<file path="config.mk">
export PLATFORM = asap7
export DESIGN_NAME = cordic_iter_engine
export DESIGN_NICKNAME = d
export VERILOG_FILES = /design/src/rtl/cordic_pkg.sv /design/src/rtl/cordic_atan_rom.sv /design/src/rtl/cordic_iter_engine.sv
export SDC_FILE = /design/constraint.sdc
export NUM_CORES = 1
export LEC_CHECK = 0
export ABC_AREA = 1
export BUFFER_PORTS_ARGS = -buffer_cell BUFx2_ASAP7_75t_R
export CAP_MARGIN = 25
export CORE_MARGIN = 1
export CORE_UTILIZATION = 61
export CORNER = TC
export CTS_BUF_LIST = BUFx16f_ASAP7_75t_R
export DETAILED_ROUTE_END_ITERATION = 8
export PLACE_DENSITY = 0.82
export SYNTH_ARGS = -nofsm -noshare
export SYNTH_HDL_FRONTEND = slang
export SYNTH_SLANG_ARGS = --single-unit
export TNS_END_PERCENT = 10
</file>
<file path="constraint.sdc">
# times in ps, capacitances in fF
create_clock -name clk -period 886 [get_ports clk]
set_clock_uncertainty 20 [all_clocks]
set_input_delay 44.3 -clock clk [delete_from_list [all_inputs] [get_ports clk]]
set_output_delay 44.3 -clock clk [all_outputs]
set_load 10 [all_outputs]
</file>
<file path="src/rtl/cordic_pkg.sv">
`default_nettype none
// ============================================================================
// Module   : cordic_pkg
// Purpose  : Shared types and constants for the iterative CORDIC engine.
//            Controls the optional gain-compensation stage through the macro
//            CORDIC_GAIN_COMP_EN.
// Revision : 1.0 - initial release
// ============================================================================
package cordic_pkg;

   // Default datapath sizing
   localparam int DEF_WIDTH = 16;
   localparam int DEF_ITER  = 16;
   localparam int DEF_GUARD = 2;

   // +90 degrees in a 16-bit binary angle, full scale = 2*pi
   localparam logic [15:0] ANGLE_QUARTER = 16'h4000;

   // 1/1.64676 in Q1.15, the inverse of the accumulated CORDIC gain
   localparam logic [15:0] CORDIC_K = 16'h4DBA;

   typedef enum logic [1:0] {
      IDLE   = 2'd0,
      ROTATE = 2'd1,
      GAIN   = 2'd2,
      DONE   = 2'd3
   } state_t;

endpackage : cordic_pkg
`default_nettype wire

</file>
<file path="src/rtl/cordic_atan_rom.sv">
`default_nettype none
// ============================================================================
// Module   : cordic_atan_rom
// Purpose  : Arctangent table, entry i = round(atan(2^-i) * 2^16 / 2pi),
//            rescaled to WIDTH bits (values are truncated when WIDTH < 16).
// Revision : 1.0 - initial release
// ============================================================================
module cordic_atan_rom #(
   parameter int WIDTH = 16
) (
   input  logic [3:0]       i_addr,
   output logic [WIDTH-1:0] o_data
);

   logic [15:0] w_entry;

   // Table lookup at the native 16-bit angle scale
   always_comb begin
      w_entry = 16'h0000;
      case (i_addr)
         4'd0:    w_entry = 16'h2000;
         4'd1:    w_entry = 16'h12E4;
         4'd2:    w_entry = 16'h09FB;
         4'd3:    w_entry = 16'h0511;
         4'd4:    w_entry = 16'h028B;
         4'd5:    w_entry = 16'h0146;
         4'd6:    w_entry = 16'h00A3;
         4'd7:    w_entry = 16'h0051;
         4'd8:    w_entry = 16'h0029;
         4'd9:    w_entry = 16'h0014;
         4'd10:   w_entry = 16'h000A;
         4'd11:   w_entry = 16'h0005;
         4'd12:   w_entry = 16'h0003;
         4'd13:   w_entry = 16'h0001;
         4'd14:   w_entry = 16'h0001;
         default: w_entry = 16'h0000;
      endcase
   end

   if (WIDTH >= 16) begin : g_wide
      assign o_data = WIDTH'(w_entry) << (WIDTH - 16);
   end else begin : g_narrow
      assign o_data = w_entry[15 -: WIDTH];
   end

endmodule : cordic_atan_rom
`default_nettype wire

</file>
<file path="src/rtl/cordic_iter_engine.sv">
`default_nettype none
// ============================================================================
// Module   : cordic_iter_engine
// Purpose  : Iterative rotation-mode CORDIC, one micro-rotation per clock,
//            valid/ready on both sides, saturated x/y outputs.
//            Define CORDIC_GAIN_COMP_EN to add a gain-compensation state
//            (multiply by 0.60725) before saturation.
//            GUARD must be at least 1.
// Revision : 1.0 - initial release
// ============================================================================
module cordic_iter_engine
   import cordic_pkg::*;
#(
   parameter int WIDTH = DEF_WIDTH,
   parameter int ITER  = DEF_ITER,
   parameter int GUARD = DEF_GUARD
) (
   input  logic             clk,
   input  logic             reset,
   input  logic             in_valid,
   output logic             in_ready,
   input  logic [WIDTH-1:0] x_in,
   input  logic [WIDTH-1:0] y_in,
   input  logic [WIDTH-1:0] z_in,
   output logic             out_valid,
   input  logic             out_ready,
   output logic [WIDTH-1:0] x_out,
   output logic [WIDTH-1:0] y_out,
   output logic [WIDTH-1:0] z_out
);

   localparam int c_IW = WIDTH + GUARD;
   localparam logic signed [WIDTH-1:0] c_QUARTER = WIDTH'(1 << (WIDTH - 2));
   localparam logic [3:0] c_LAST = 4'(ITER - 1);
   localparam logic signed [c_IW-1:0] c_SMAX = c_IW'((64'sd1 <<< (WIDTH - 1)) - 64'sd1);
   localparam logic signed [c_IW-1:0] c_SMIN = c_IW'(-(64'sd1 <<< (WIDTH - 1)));

   state_t                  r_state;
   logic [3:0]              r_cnt;
   logic signed [c_IW-1:0]  r_x, r_y;
   logic signed [WIDTH-1:0] r_z;
   logic                    r_in_ready, r_out_valid;
   logic [WIDTH-1:0]        r_x_out, r_y_out, r_z_out;

   // Clamp the wide internal value into the WIDTH-bit signed output range
   function automatic logic [WIDTH-1:0] f_sat(input logic signed [c_IW-1:0] v);
      logic [WIDTH-1:0] r;
      if (v > c_SMAX)      r = {1'b0, {(WIDTH-1){1'b1}}};
      else if (v < c_SMIN) r = {1'b1, {(WIDTH-1){1'b0}}};
      else                 r = WIDTH'(v);
      return r;
   endfunction

   // ------------------------------------------------------------------------
   // Operand load with quadrant pre-rotation into [-90, +90] degrees
   // ------------------------------------------------------------------------
   logic signed [WIDTH-1:0] w_xs, w_ys, w_zs, w_z_load;
   logic signed [c_IW-1:0]  w_xe, w_ye, w_x_load, w_y_load;

   assign w_xs = x_in;
   assign w_ys = y_in;
   assign w_zs = z_in;
   assign w_xe = {{GUARD{w_xs[WIDTH-1]}}, w_xs};
   assign w_ye = {{GUARD{w_ys[WIDTH-1]}}, w_ys};

   // Fold angles beyond +/-90 degrees by a fixed quarter turn
   always_comb begin
      w_x_load = w_xe;
      w_y_load = w_ye;
      w_z_load = w_zs;
      if (w_zs > c_QUARTER) begin
         w_x_load = -w_ye;
         w_y_load = w_xe;
         w_z_load = w_zs - c_QUARTER;
      end else if (w_zs < -c_QUARTER) begin
         w_x_load = w_ye;
         w_y_load = -w_xe;
         w_z_load = w_zs + c_QUARTER;
      end
   end

   // ------------------------------------------------------------------------
   // Micro-rotation datapath
   // ------------------------------------------------------------------------
   logic [WIDTH-1:0]        w_atan;
   logic                    w_dpos;
   logic signed [c_IW-1:0]  w_xsh, w_ysh, w_x_next, w_y_next;
   logic signed [WIDTH-1:0] w_z_next;

   cordic_atan_rom #(.WIDTH(WIDTH)) u_atan_rom (
      .i_addr (r_cnt),
      .o_data (w_atan)
   );

   assign w_dpos   = ~r_z[WIDTH-1];
   assign w_xsh    = r_x >>> r_cnt;
   assign w_ysh    = r_y >>> r_cnt;
   assign w_x_next = w_dpos ? (r_x - w_ysh) : (r_x + w_ysh);
   assign w_y_next = w_dpos ? (r_y + w_xsh) : (r_y - w_xsh);
   assign w_z_next = w_dpos ? (r_z - $signed(w_atan)) : (r_z + $signed(w_atan));

`ifdef CORDIC_GAIN_COMP_EN
   // ------------------------------------------------------------------------
   // Gain compensation: round(v * K / 2^15)
   // ------------------------------------------------------------------------
   localparam int c_PW = c_IW + 17;
   localparam logic signed [c_PW-1:0] c_KX  = c_PW'({1'b0, CORDIC_K});
   localparam logic signed [c_PW-1:0] c_RND = c_PW'(1 << 14);

   logic signed [c_PW-1:0] w_xw, w_yw, w_xp, w_yp;
   logic signed [c_IW-1:0] w_xg, w_yg;

   assign w_xw = c_PW'(r_x);
   assign w_yw = c_PW'(r_y);
   assign w_xp = w_xw * c_KX + c_RND;
   assign w_yp = w_yw * c_KX + c_RND;
   assign w_xg = c_IW'(w_xp >>> 15);
   assign w_yg = c_IW'(w_yp >>> 15);
`endif

   // Control FSM with registered handshake flags and result registers
   always_ff @(posedge clk or negedge reset) begin
      if (!reset) begin
         r_state     <= IDLE;
         r_cnt       <= 4'd0;
         r_x         <= '0;
         r_y         <= '0;
         r_z         <= '0;
         r_in_ready  <= 1'b0;
         r_out_valid <= 1'b0;
         r_x_out     <= '0;
         r_y_out     <= '0;
         r_z_out     <= '0;
      end else begin
         case (r_state)
            IDLE: begin
               if (in_valid && r_in_ready) begin
                  r_x        <= w_x_load;
                  r_y        <= w_y_load;
                  r_z        <= w_z_load;
                  r_cnt      <= 4'd0;
                  r_in_ready <= 1'b0;
                  r_state    <= ROTATE;
               end else begin
                  r_in_ready <= 1'b1;
               end
            end
            ROTATE: begin
               r_x <= w_x_next;
               r_y <= w_y_next;
               r_z <= w_z_next;
               if (r_cnt == c_LAST) begin
                  r_cnt <= 4'd0;
`ifdef CORDIC_GAIN_COMP_EN
                  r_state <= GAIN;
`else
                  r_x_out     <= f_sat(w_x_next);
                  r_y_out     <= f_sat(w_y_next);
                  r_z_out     <= w_z_next;
                  r_out_valid <= 1'b1;
                  r_state     <= DONE;
`endif
               end else begin
                  r_cnt <= r_cnt + 4'd1;
               end
            end
            GAIN: begin
`ifdef CORDIC_GAIN_COMP_EN
               r_x_out     <= f_sat(w_xg);
               r_y_out     <= f_sat(w_yg);
               r_z_out     <= r_z;
               r_out_valid <= 1'b1;
               r_state     <= DONE;
`else
               r_state <= IDLE;
`endif
            end
            DONE: begin
               if (out_ready) begin
                  r_out_valid <= 1'b0;
                  r_in_ready  <= 1'b1;
                  r_state     <= IDLE;
               end
            end
            default: r_state <= IDLE;
         endcase
      end
   end

   assign in_ready  = r_in_ready;
   assign out_valid = r_out_valid;
   assign x_out     = r_x_out;
   assign y_out     = r_y_out;
   assign z_out     = r_z_out;

endmodule : cordic_iter_engine
`default_nettype wire

</file>
==> impl_metrics.xml, run 1 <==
<?xml version="1.0" encoding="UTF-8"?>
<metrics>
  <group name="grt">
    <metric name="grt_pass1_vias" unit="">16800</metric>
    <metric name="globalRouteOverflowTotal" unit="">0</metric>
    <metric name="globalRouteTotalUtil" unit="%">14.1</metric>
    <metric name="maximum_number_of_pins_on_one_net_before_global_route_repair" unit="">74</metric>
    <metric name="wire_length_of_the_first_global_routing_pass" unit="mm">8.70</metric>
  </group>
  <group name="detailed_routing">
    <metric name="dr.pass1.iters" unit="">4</metric>
    <metric name="routed_wire_length_per_instance" unit="µm">2.32</metric>
    <metric name="totalWireLength" unit="mm">5.54</metric>
    <metric name="drt_iter0_drc" unit="">399</metric>
    <metric name="antenna_violating_nets_post_route" unit="">0</metric>
    <metric name="detail_route.vias_per_cell" unit="">7.80</metric>
    <metric name="detail_route.drc_violations" unit="">0</metric>
    <metric name="route.vias.total" unit="">18600</metric>
  </group>
  <group name="timing">
    <metric name="worst-slew-pin-transition" unit="ps">283</metric>
    <metric name="maxSlewViolCount" unit="">0</metric>
    <metric name="rsz0062_at_grt" unit="">false</metric>
    <metric name="fin_tns_setup" unit="ps">0</metric>
    <metric name="finalCritPeriodShare" unit="%">95.0</metric>
    <metric name="maxSlewHeadroom" unit="%">11.6</metric>
    <metric name="final_hold_viol_count" unit="">0</metric>
    <metric name="fmax" unit="GHz">1.19</metric>
    <metric name="period_minus_slack" unit="ps">842</metric>
    <metric name="setup_violations" unit="">0</metric>
  </group>
  <group name="yosys">
    <metric name="post_synth_instance_area" unit="µm²">237</metric>
    <metric name="syn_area_per_cell" unit="µm²">0.113</metric>
    <metric name="synthesis_stage_register_bit_count" unit="">108</metric>
    <metric name="dominantRegCellSynth" unit="">DFFASRHQNx1</metric>
    <metric name="yosysWarnings" unit="">1</metric>
    <metric name="synthArstFlopShare" unit="%">100</metric>
    <metric name="synth_seq_area_share" unit="%">17.3</metric>
    <metric name="syn-instance-count" unit="">2104</metric>
    <metric name="post_synth_num_cell_types" unit="">50</metric>
  </group>
  <group name="setup_path">
    <metric name="timing.critical_path.to_type" unit="">flip-flop</metric>
    <metric name="critical_path.max_fanout" unit="">73</metric>
    <metric name="required" unit="ps">897</metric>
    <metric name="path_class" unit="">reg -&gt; reg</metric>
    <metric name="reg2regPathDepth" unit="">22</metric>
    <metric name="worst_ep_arrival_time" unit="ps">853</metric>
    <metric name="timing.critical_path.from_type" unit="">flip-flop</metric>
  </group>
  <group name="placement">
    <metric name="gp_congestion" unit="">0.615</metric>
    <metric name="place_hpwl" unit="mm">4.50</metric>
    <metric name="port_buf_inserts" unit="">101</metric>
  </group>
  <group name="flow_run">
    <metric name="maxCapViolCount" unit="">0</metric>
  </group>
  <group name="worst_hold_path">
    <metric name="hold_path_depth" unit="">3</metric>
    <metric name="hold_path.class" unit="">in -&gt; reg</metric>
  </group>
  <group name="cells_and_area">
    <metric name="mostFrequentLayoutCells" unit="">345 x NOR2x1, 271 x INVx1, 267 x OAI21x1, 220 x AOI21x1, 199 x NAND2x1</metric>
    <metric name="most_common_cell_after_layout_fill_and_taps_aside" unit="">NOR2x1</metric>
    <metric name="p_r_area_growth_vs_syn" unit="%">4.96</metric>
    <metric name="insertedDiodeCount" unit="">0</metric>
    <metric name="final_layout_size_suffix_gt1_share" unit="%">18.5</metric>
    <metric name="finish.net_count" unit="">2299</metric>
    <metric name="final.fill_count" unit="">2010</metric>
  </group>
  <group name="floorplanning">
    <metric name="fp.dieW" unit="µm">21.7</metric>
    <metric name="fp.dieH" unit="µm">21.7</metric>
    <metric name="initial_core_util" unit="%">62.1</metric>
    <metric name="floorplan.core_area" unit="µm²">382</metric>
    <metric name="row_count" unit="">72</metric>
    <metric name="pin_count" unit="">102</metric>
    <metric name="die_area" unit="µm²">472</metric>
  </group>
  <group name="cts">
    <metric name="path_clk_slew" unit="ps">15</metric>
    <metric name="clock-root-buffer" unit="">BUFx16f</metric>
    <metric name="cts.htree.levels" unit="">3</metric>
    <metric name="cts_sinks" unit="">108</metric>
    <metric name="cts_resized" unit="">0</metric>
    <metric name="tritoncts" unit="">done</metric>
    <metric name="clk-insertion-delay-late" unit="ps">52</metric>
    <metric name="tritoncts.num_buffers" unit="">9</metric>
    <metric name="cts.path.max_buffers" unit="">2</metric>
  </group>
  <group name="run_status">
    <metric name="status" unit="">completed</metric>
  </group>
</metrics>
[final cells by class]
class / instances / area (µm²) / area share (%)
tie cells: 108 / 4.72 / 1.90
repair buffers: 129 / 10.2 / 4.11
multi-input cells: 1585 / 172 / 68.9
clock inverters: 6 / 1.01 / 0.404
inverters: 296 / 13.5 / 5.40
well taps: 144 / 4.20 / 1.69
flip-flops and latches: 108 / 40.9 / 16.4
clock buffers: 9 / 2.89 / 1.16
[worst paths after layout]
kind	endpoint	from	slack [ps]
max	y_out[4]$_DFFE_PN0P_	r_cnt[0]$_DFFE_PN0P_	44
min	in_ready$_DFFE_PN0P_	in_valid	7
max reg2reg	y_out[4]$_DFFE_PN0P_	r_cnt[0]$_DFFE_PN0P_	44
min reg2reg	r_z[9]$_DFFE_PN0P_	r_z[9]$_DFFE_PN0P_	37
max in group asynchronous	y_out[11]$_DFFE_PN0P_	reset	663
min in group asynchronous	x_out[0]$_DFFE_PN0P_	reset	9
[cells by family (layout without fill, tap and decap cells)]
family          Yosys count  count (layout)  share of synthesized area (%)
flops                   108             108                           17.3
fa+ha+maj                14              14                           1.08
other cells               1             108                         0.0184
buf+inv                 410             440                           10.4
compound gates          742             742                           35.3
simple gates            766             766                           31.7
xor+xnor                 63              63                           4.26
[sequential cells by signal, indices dropped and copies added, names as in the netlist]
register / flops
r_y: 18
z_out: 16
r_x: 18
out_valid: 1
r_cnt: 4
r_z: 16
x_out: 16
y_out: 16
in_ready: 1
r_state: 2
[layer usage]
layer  vias to the layer above  GRT usage (%)  routed length (µm)
M1                        6987              -                   -
M2                       10100           33.9                1940
M3                        1373           28.7                2750
M4                         132           3.01                 694
M5                           2           2.58                 155
M6                           0              0                   1
M7                           -              0                   0
[per-stage QoR]
stage          worst slack (ps)  std cells  utilization, %  instance area, µm²  hold slack (ps)
2_1_floorplan               157       2211               -                 242             3.14
3_3_place_gp               93.2       2365            64.0                 245             36.6
3_5_place_dp               74.9       2366            64.1                 245             38.1
4_1_cts                    77.6       2384            65.1                 249            0.203
5_1_grt                    36.5       2385            65.2                 249             6.00
6_report                   44.4       2385            65.2                 249             6.57
[worst max-delay path: stages, from the launching register on]
cell and delay (ps):
DFFASRHQNx1 71, BUFx10 53, NOR2x2 44, OAI21x1 29
AOI21x1 22, OAI21x1 30, NAND2x2 25, NAND2x1 18
XOR2x2 34, FAx1 46, NOR2x1 24, OAI21x1 19
AOI21x1 22, FAx1 45, NOR3x1 30, OAI21x1 26
NOR2x1 16, OAI21x1 19, OAI21x1 13, XOR2x2 34
AOI21x1 65, OAI21x1 35, OAI21x1 21
[repair_timing]
item,4_1_cts,5_1_grt
hold buffers,3,1
hold endpoints to repair,3,1
setup buffers,0,0
[synth_stat cells, drive strengths merged, types with 2 or more instances]
| cell type | number | area [µm²] |
|---|---|---|
| AO21 | 141 | 12.3 |
| NAND2 | 225 | 21.2 |
| OA21 | 42 | 4.29 |
| AOI21 | 220 | 25.7 |
| OR3 | 22 | 1.92 |
| OR5 | 2 | 0.233 |
| AND2 | 50 | 4.43 |
| AND3 | 27 | 2.36 |
| MAJ | 4 | 0.525 |
| OA22 | 5 | 0.729 |
| OA211 | 10 | 1.17 |
| AO32 | 3 | 0.350 |
| OAI21 | 267 | 31.1 |
| AOI22 | 4 | 0.583 |
| NAND3 | 35 | 6.01 |
| OR2 | 3 | 0.262 |
| INV | 296 | 13.4 |
| BUF | 114 | 11.3 |
| NOR2 | 381 | 35.4 |
| XNOR2 | 14 | 2.25 |
| FA | 10 | 2.04 |
| AO221 | 11 | 1.60 |
| AO22 | 10 | 1.31 |
| AOI221 | 3 | 0.612 |
| OR4 | 3 | 0.306 |
| NOR3 | 16 | 2.83 |
| DFFASRHQN | 108 | 40.9 |
| OAI22 | 25 | 3.65 |
| XOR2 | 49 | 7.87 |
Power of run 1 is left out: the tool's default activity adds up to more than one toggle a clock period on the data nets, which glitch-free logic cannot reach.
==> run 2: changes to the inputs <==
CTS_BUF_LIST = BUFx4_ASAP7_75t_R BUFx8_ASAP7_75t_R   (was BUFx16f_ASAP7_75t_R)
CTS_CLUSTER_DIAMETER = 15   (was default)
clock period = 790 ps   (was 886 ps; I/O delays follow)
==> impl_metrics.xml, run 2 (synthesized netlist as in run 1, its figures left out) <==
<?xml version="1.0" encoding="UTF-8"?>
<metrics>
  <group name="timing">
    <metric name="maxSlewHeadroom" unit="%">5.43</metric>
    <metric name="setup_violations" unit="">0</metric>
    <metric name="fmax" unit="GHz">1.27</metric>
    <metric name="finalCritPeriodShare" unit="%">99.5</metric>
    <metric name="final_hold_viol_count" unit="">0</metric>
    <metric name="maxSlewViolCount" unit="">0</metric>
    <metric name="worst-slew-pin-transition" unit="ps">303</metric>
    <metric name="period_minus_slack" unit="ps">786</metric>
  </group>
  <group name="cts">
    <metric name="path_clk_slew" unit="ps">35</metric>
    <metric name="cts.path.max_buffers" unit="">2</metric>
    <metric name="clock-root-buffer" unit="">BUFx4</metric>
    <metric name="cts.htree.levels" unit="">3</metric>
    <metric name="cts_sinks" unit="">108</metric>
    <metric name="tritoncts.num_buffers" unit="">9</metric>
    <metric name="clk-insertion-delay-late" unit="ps">73</metric>
    <metric name="tritoncts" unit="">done</metric>
  </group>
  <group name="detailed_routing">
    <metric name="routed_wire_length_per_instance" unit="µm">2.27</metric>
    <metric name="antenna_violating_nets_post_route" unit="">0</metric>
    <metric name="detail_route.vias_per_cell" unit="">7.66</metric>
    <metric name="dr.pass1.iters" unit="">4</metric>
    <metric name="drt_iter0_drc" unit="">320</metric>
    <metric name="route.vias.total" unit="">18900</metric>
    <metric name="detail_route.drc_violations" unit="">0</metric>
    <metric name="totalWireLength" unit="mm">5.61</metric>
  </group>
  <group name="floorplanning">
    <metric name="floorplan.core_area" unit="µm²">382</metric>
    <metric name="die_area" unit="µm²">472</metric>
    <metric name="initial_core_util" unit="%">62.1</metric>
    <metric name="fp.dieW" unit="µm">21.7</metric>
    <metric name="row_count" unit="">72</metric>
    <metric name="fp.dieH" unit="µm">21.7</metric>
    <metric name="pin_count" unit="">102</metric>
  </group>
  <group name="cells_and_area">
    <metric name="finalCoreUtilization" unit="%">66.7</metric>
    <metric name="final.fill_count" unit="">1968</metric>
    <metric name="p_r_area_growth_vs_syn" unit="%">7.39</metric>
    <metric name="most_common_cell_after_layout_fill_and_taps_aside" unit="">NOR2x1</metric>
    <metric name="final_layout_size_suffix_gt1_share" unit="%">21.4</metric>
    <metric name="finish.net_count" unit="">2381</metric>
    <metric name="mostFrequentLayoutCells" unit="">344 x NOR2x1, 271 x INVx1, 267 x OAI21x1, 220 x AOI21x1, 199 x NAND2x1</metric>
    <metric name="regArea" unit="µm²">40.9</metric>
    <metric name="insertedDiodeCount" unit="">0</metric>
    <metric name="multiInputGateArea" unit="µm²">172</metric>
    <metric name="reg.largest.list" unit="">r_x (18), r_y (18)</metric>
  </group>
  <group name="placement">
    <metric name="port_buf_inserts" unit="">101</metric>
    <metric name="gp_congestion" unit="">0.639</metric>
    <metric name="place_hpwl" unit="mm">4.51</metric>
  </group>
  <group name="worst_hold_path">
    <metric name="hold_path_depth" unit="">5</metric>
    <metric name="hold_path.class" unit="">in -&gt; reg</metric>
  </group>
  <group name="grt">
    <metric name="grt_pass1_vias" unit="">17100</metric>
    <metric name="globalRouteOverflowTotal" unit="">0</metric>
    <metric name="globalRouteTotalUtil" unit="%">14.1</metric>
    <metric name="maximum_number_of_pins_on_one_net_before_global_route_repair" unit="">109</metric>
    <metric name="wire_length_of_the_first_global_routing_pass" unit="mm">8.76</metric>
  </group>
  <group name="setup_path">
    <metric name="required" unit="ps">822</metric>
    <metric name="timing.critical_path.from_type" unit="">flip-flop</metric>
    <metric name="worst_ep_arrival_time" unit="ps">818</metric>
    <metric name="timing.critical_path.to_type" unit="">flip-flop</metric>
    <metric name="reg2regPathDepth" unit="">23</metric>
    <metric name="path_class" unit="">reg -&gt; reg</metric>
    <metric name="critical_path.max_fanout" unit="">53</metric>
  </group>
  <group name="flow_run">
    <metric name="maxCapViolCount" unit="">0</metric>
  </group>
  <group name="run_status">
    <metric name="status" unit="">completed</metric>
  </group>
</metrics>
[run 2: cell types whose count changed in the layout (fill, tap and decap cells not counted), sizes merged]
cell,before,now
INV,300,299
BUF,138,221
CKINVDC,2,3
[run 2: area by class of cell]
type | count | share of cell area [%]
sequential | 108 | 16.1
inverter | 296 | 5.28
tap | 144 | 1.65
timing repair buffer | 211 | 6.87
clock inverter | 6 | 0.515
multi-input combinational | 1585 | 67.4
clock buffer | 10 | 0.401
tie | 108 | 1.85
[run 2: per-stage QoR]
stage	std cells	setup TNS [ps]	cell area, µm²	setup slack (ps)	hold slack (ps)
3_3_place_gp	2387	0	247	16.8	36.3
6_report	2468	0	255	4.09	2.25
2_1_floorplan	2211	0	242	61.2	-1.66
4_1_cts	2449	0	253	6.69	0.670
3_5_place_dp	2388	0	247	18.0	37.2
5_1_grt	2468	-5.31	255	-2.45	0.160
[run 2: critical path: stages, from the launching register on]
cell and delay, ps:
DFFASRHQNx1 83, BUFx16f 39, NOR2x2 43, OAI21x1 29
AOI21x1 21, OAI21x1 19, NAND2x1 26, XOR2x2 36
FAx1 46, NOR2x1 24, OAI21x1 18, AOI21x1 22
FAx1 43, NOR3x1 29, OAI21x1 27, OAI21x1 24
INVx2 15, NOR2x2 14, OAI21x1 15, NAND3x1 15
NAND2x2 28, BUFx6f 35, OAI21x1 20, OAI21x1 21
[run 2: repair_timing]
action                     CTS  global route
setup buffers                0            17
resized for setup            0             5
setup endpoints to repair    0            32
hold endpoints to repair   102             6
hold buffers                45             2
[run 2: path summary, 6_finish.rpt]
check	from	end	slack, ps
max in group asynchronous	reset	r_y[5]$_DFFE_PN0P_	635
hold reg to reg	r_z[9]$_DFFE_PN0P_	r_z[9]$_DFFE_PN0P_	36
hold / removal	z_in[13]	r_z[13]$_DFFE_PN0P_	2
setup / recovery	r_cnt[0]$_DFFE_PN0P_	y_out[1]$_DFFE_PN0P_	4
min in group asynchronous	reset	x_out[6]$_DFFE_PN0P_	9
setup reg to reg	r_cnt[0]$_DFFE_PN0P_	y_out[1]$_DFFE_PN0P_	4
[run 2: metal layers]
metal  vias up  part of all wire [%]  GRT usage [%]  wire, µm
M5           0                   2.1           2.28       118
M7           -                     0              0         0
M6           0                     0              0         0
M1        7152                     -              -         -
M4         102                    13           3.20       726
M3        1328                    50           29.3      2830
M2       10300                    35           33.7      1940
Power of run 2 is left out for the same reason.
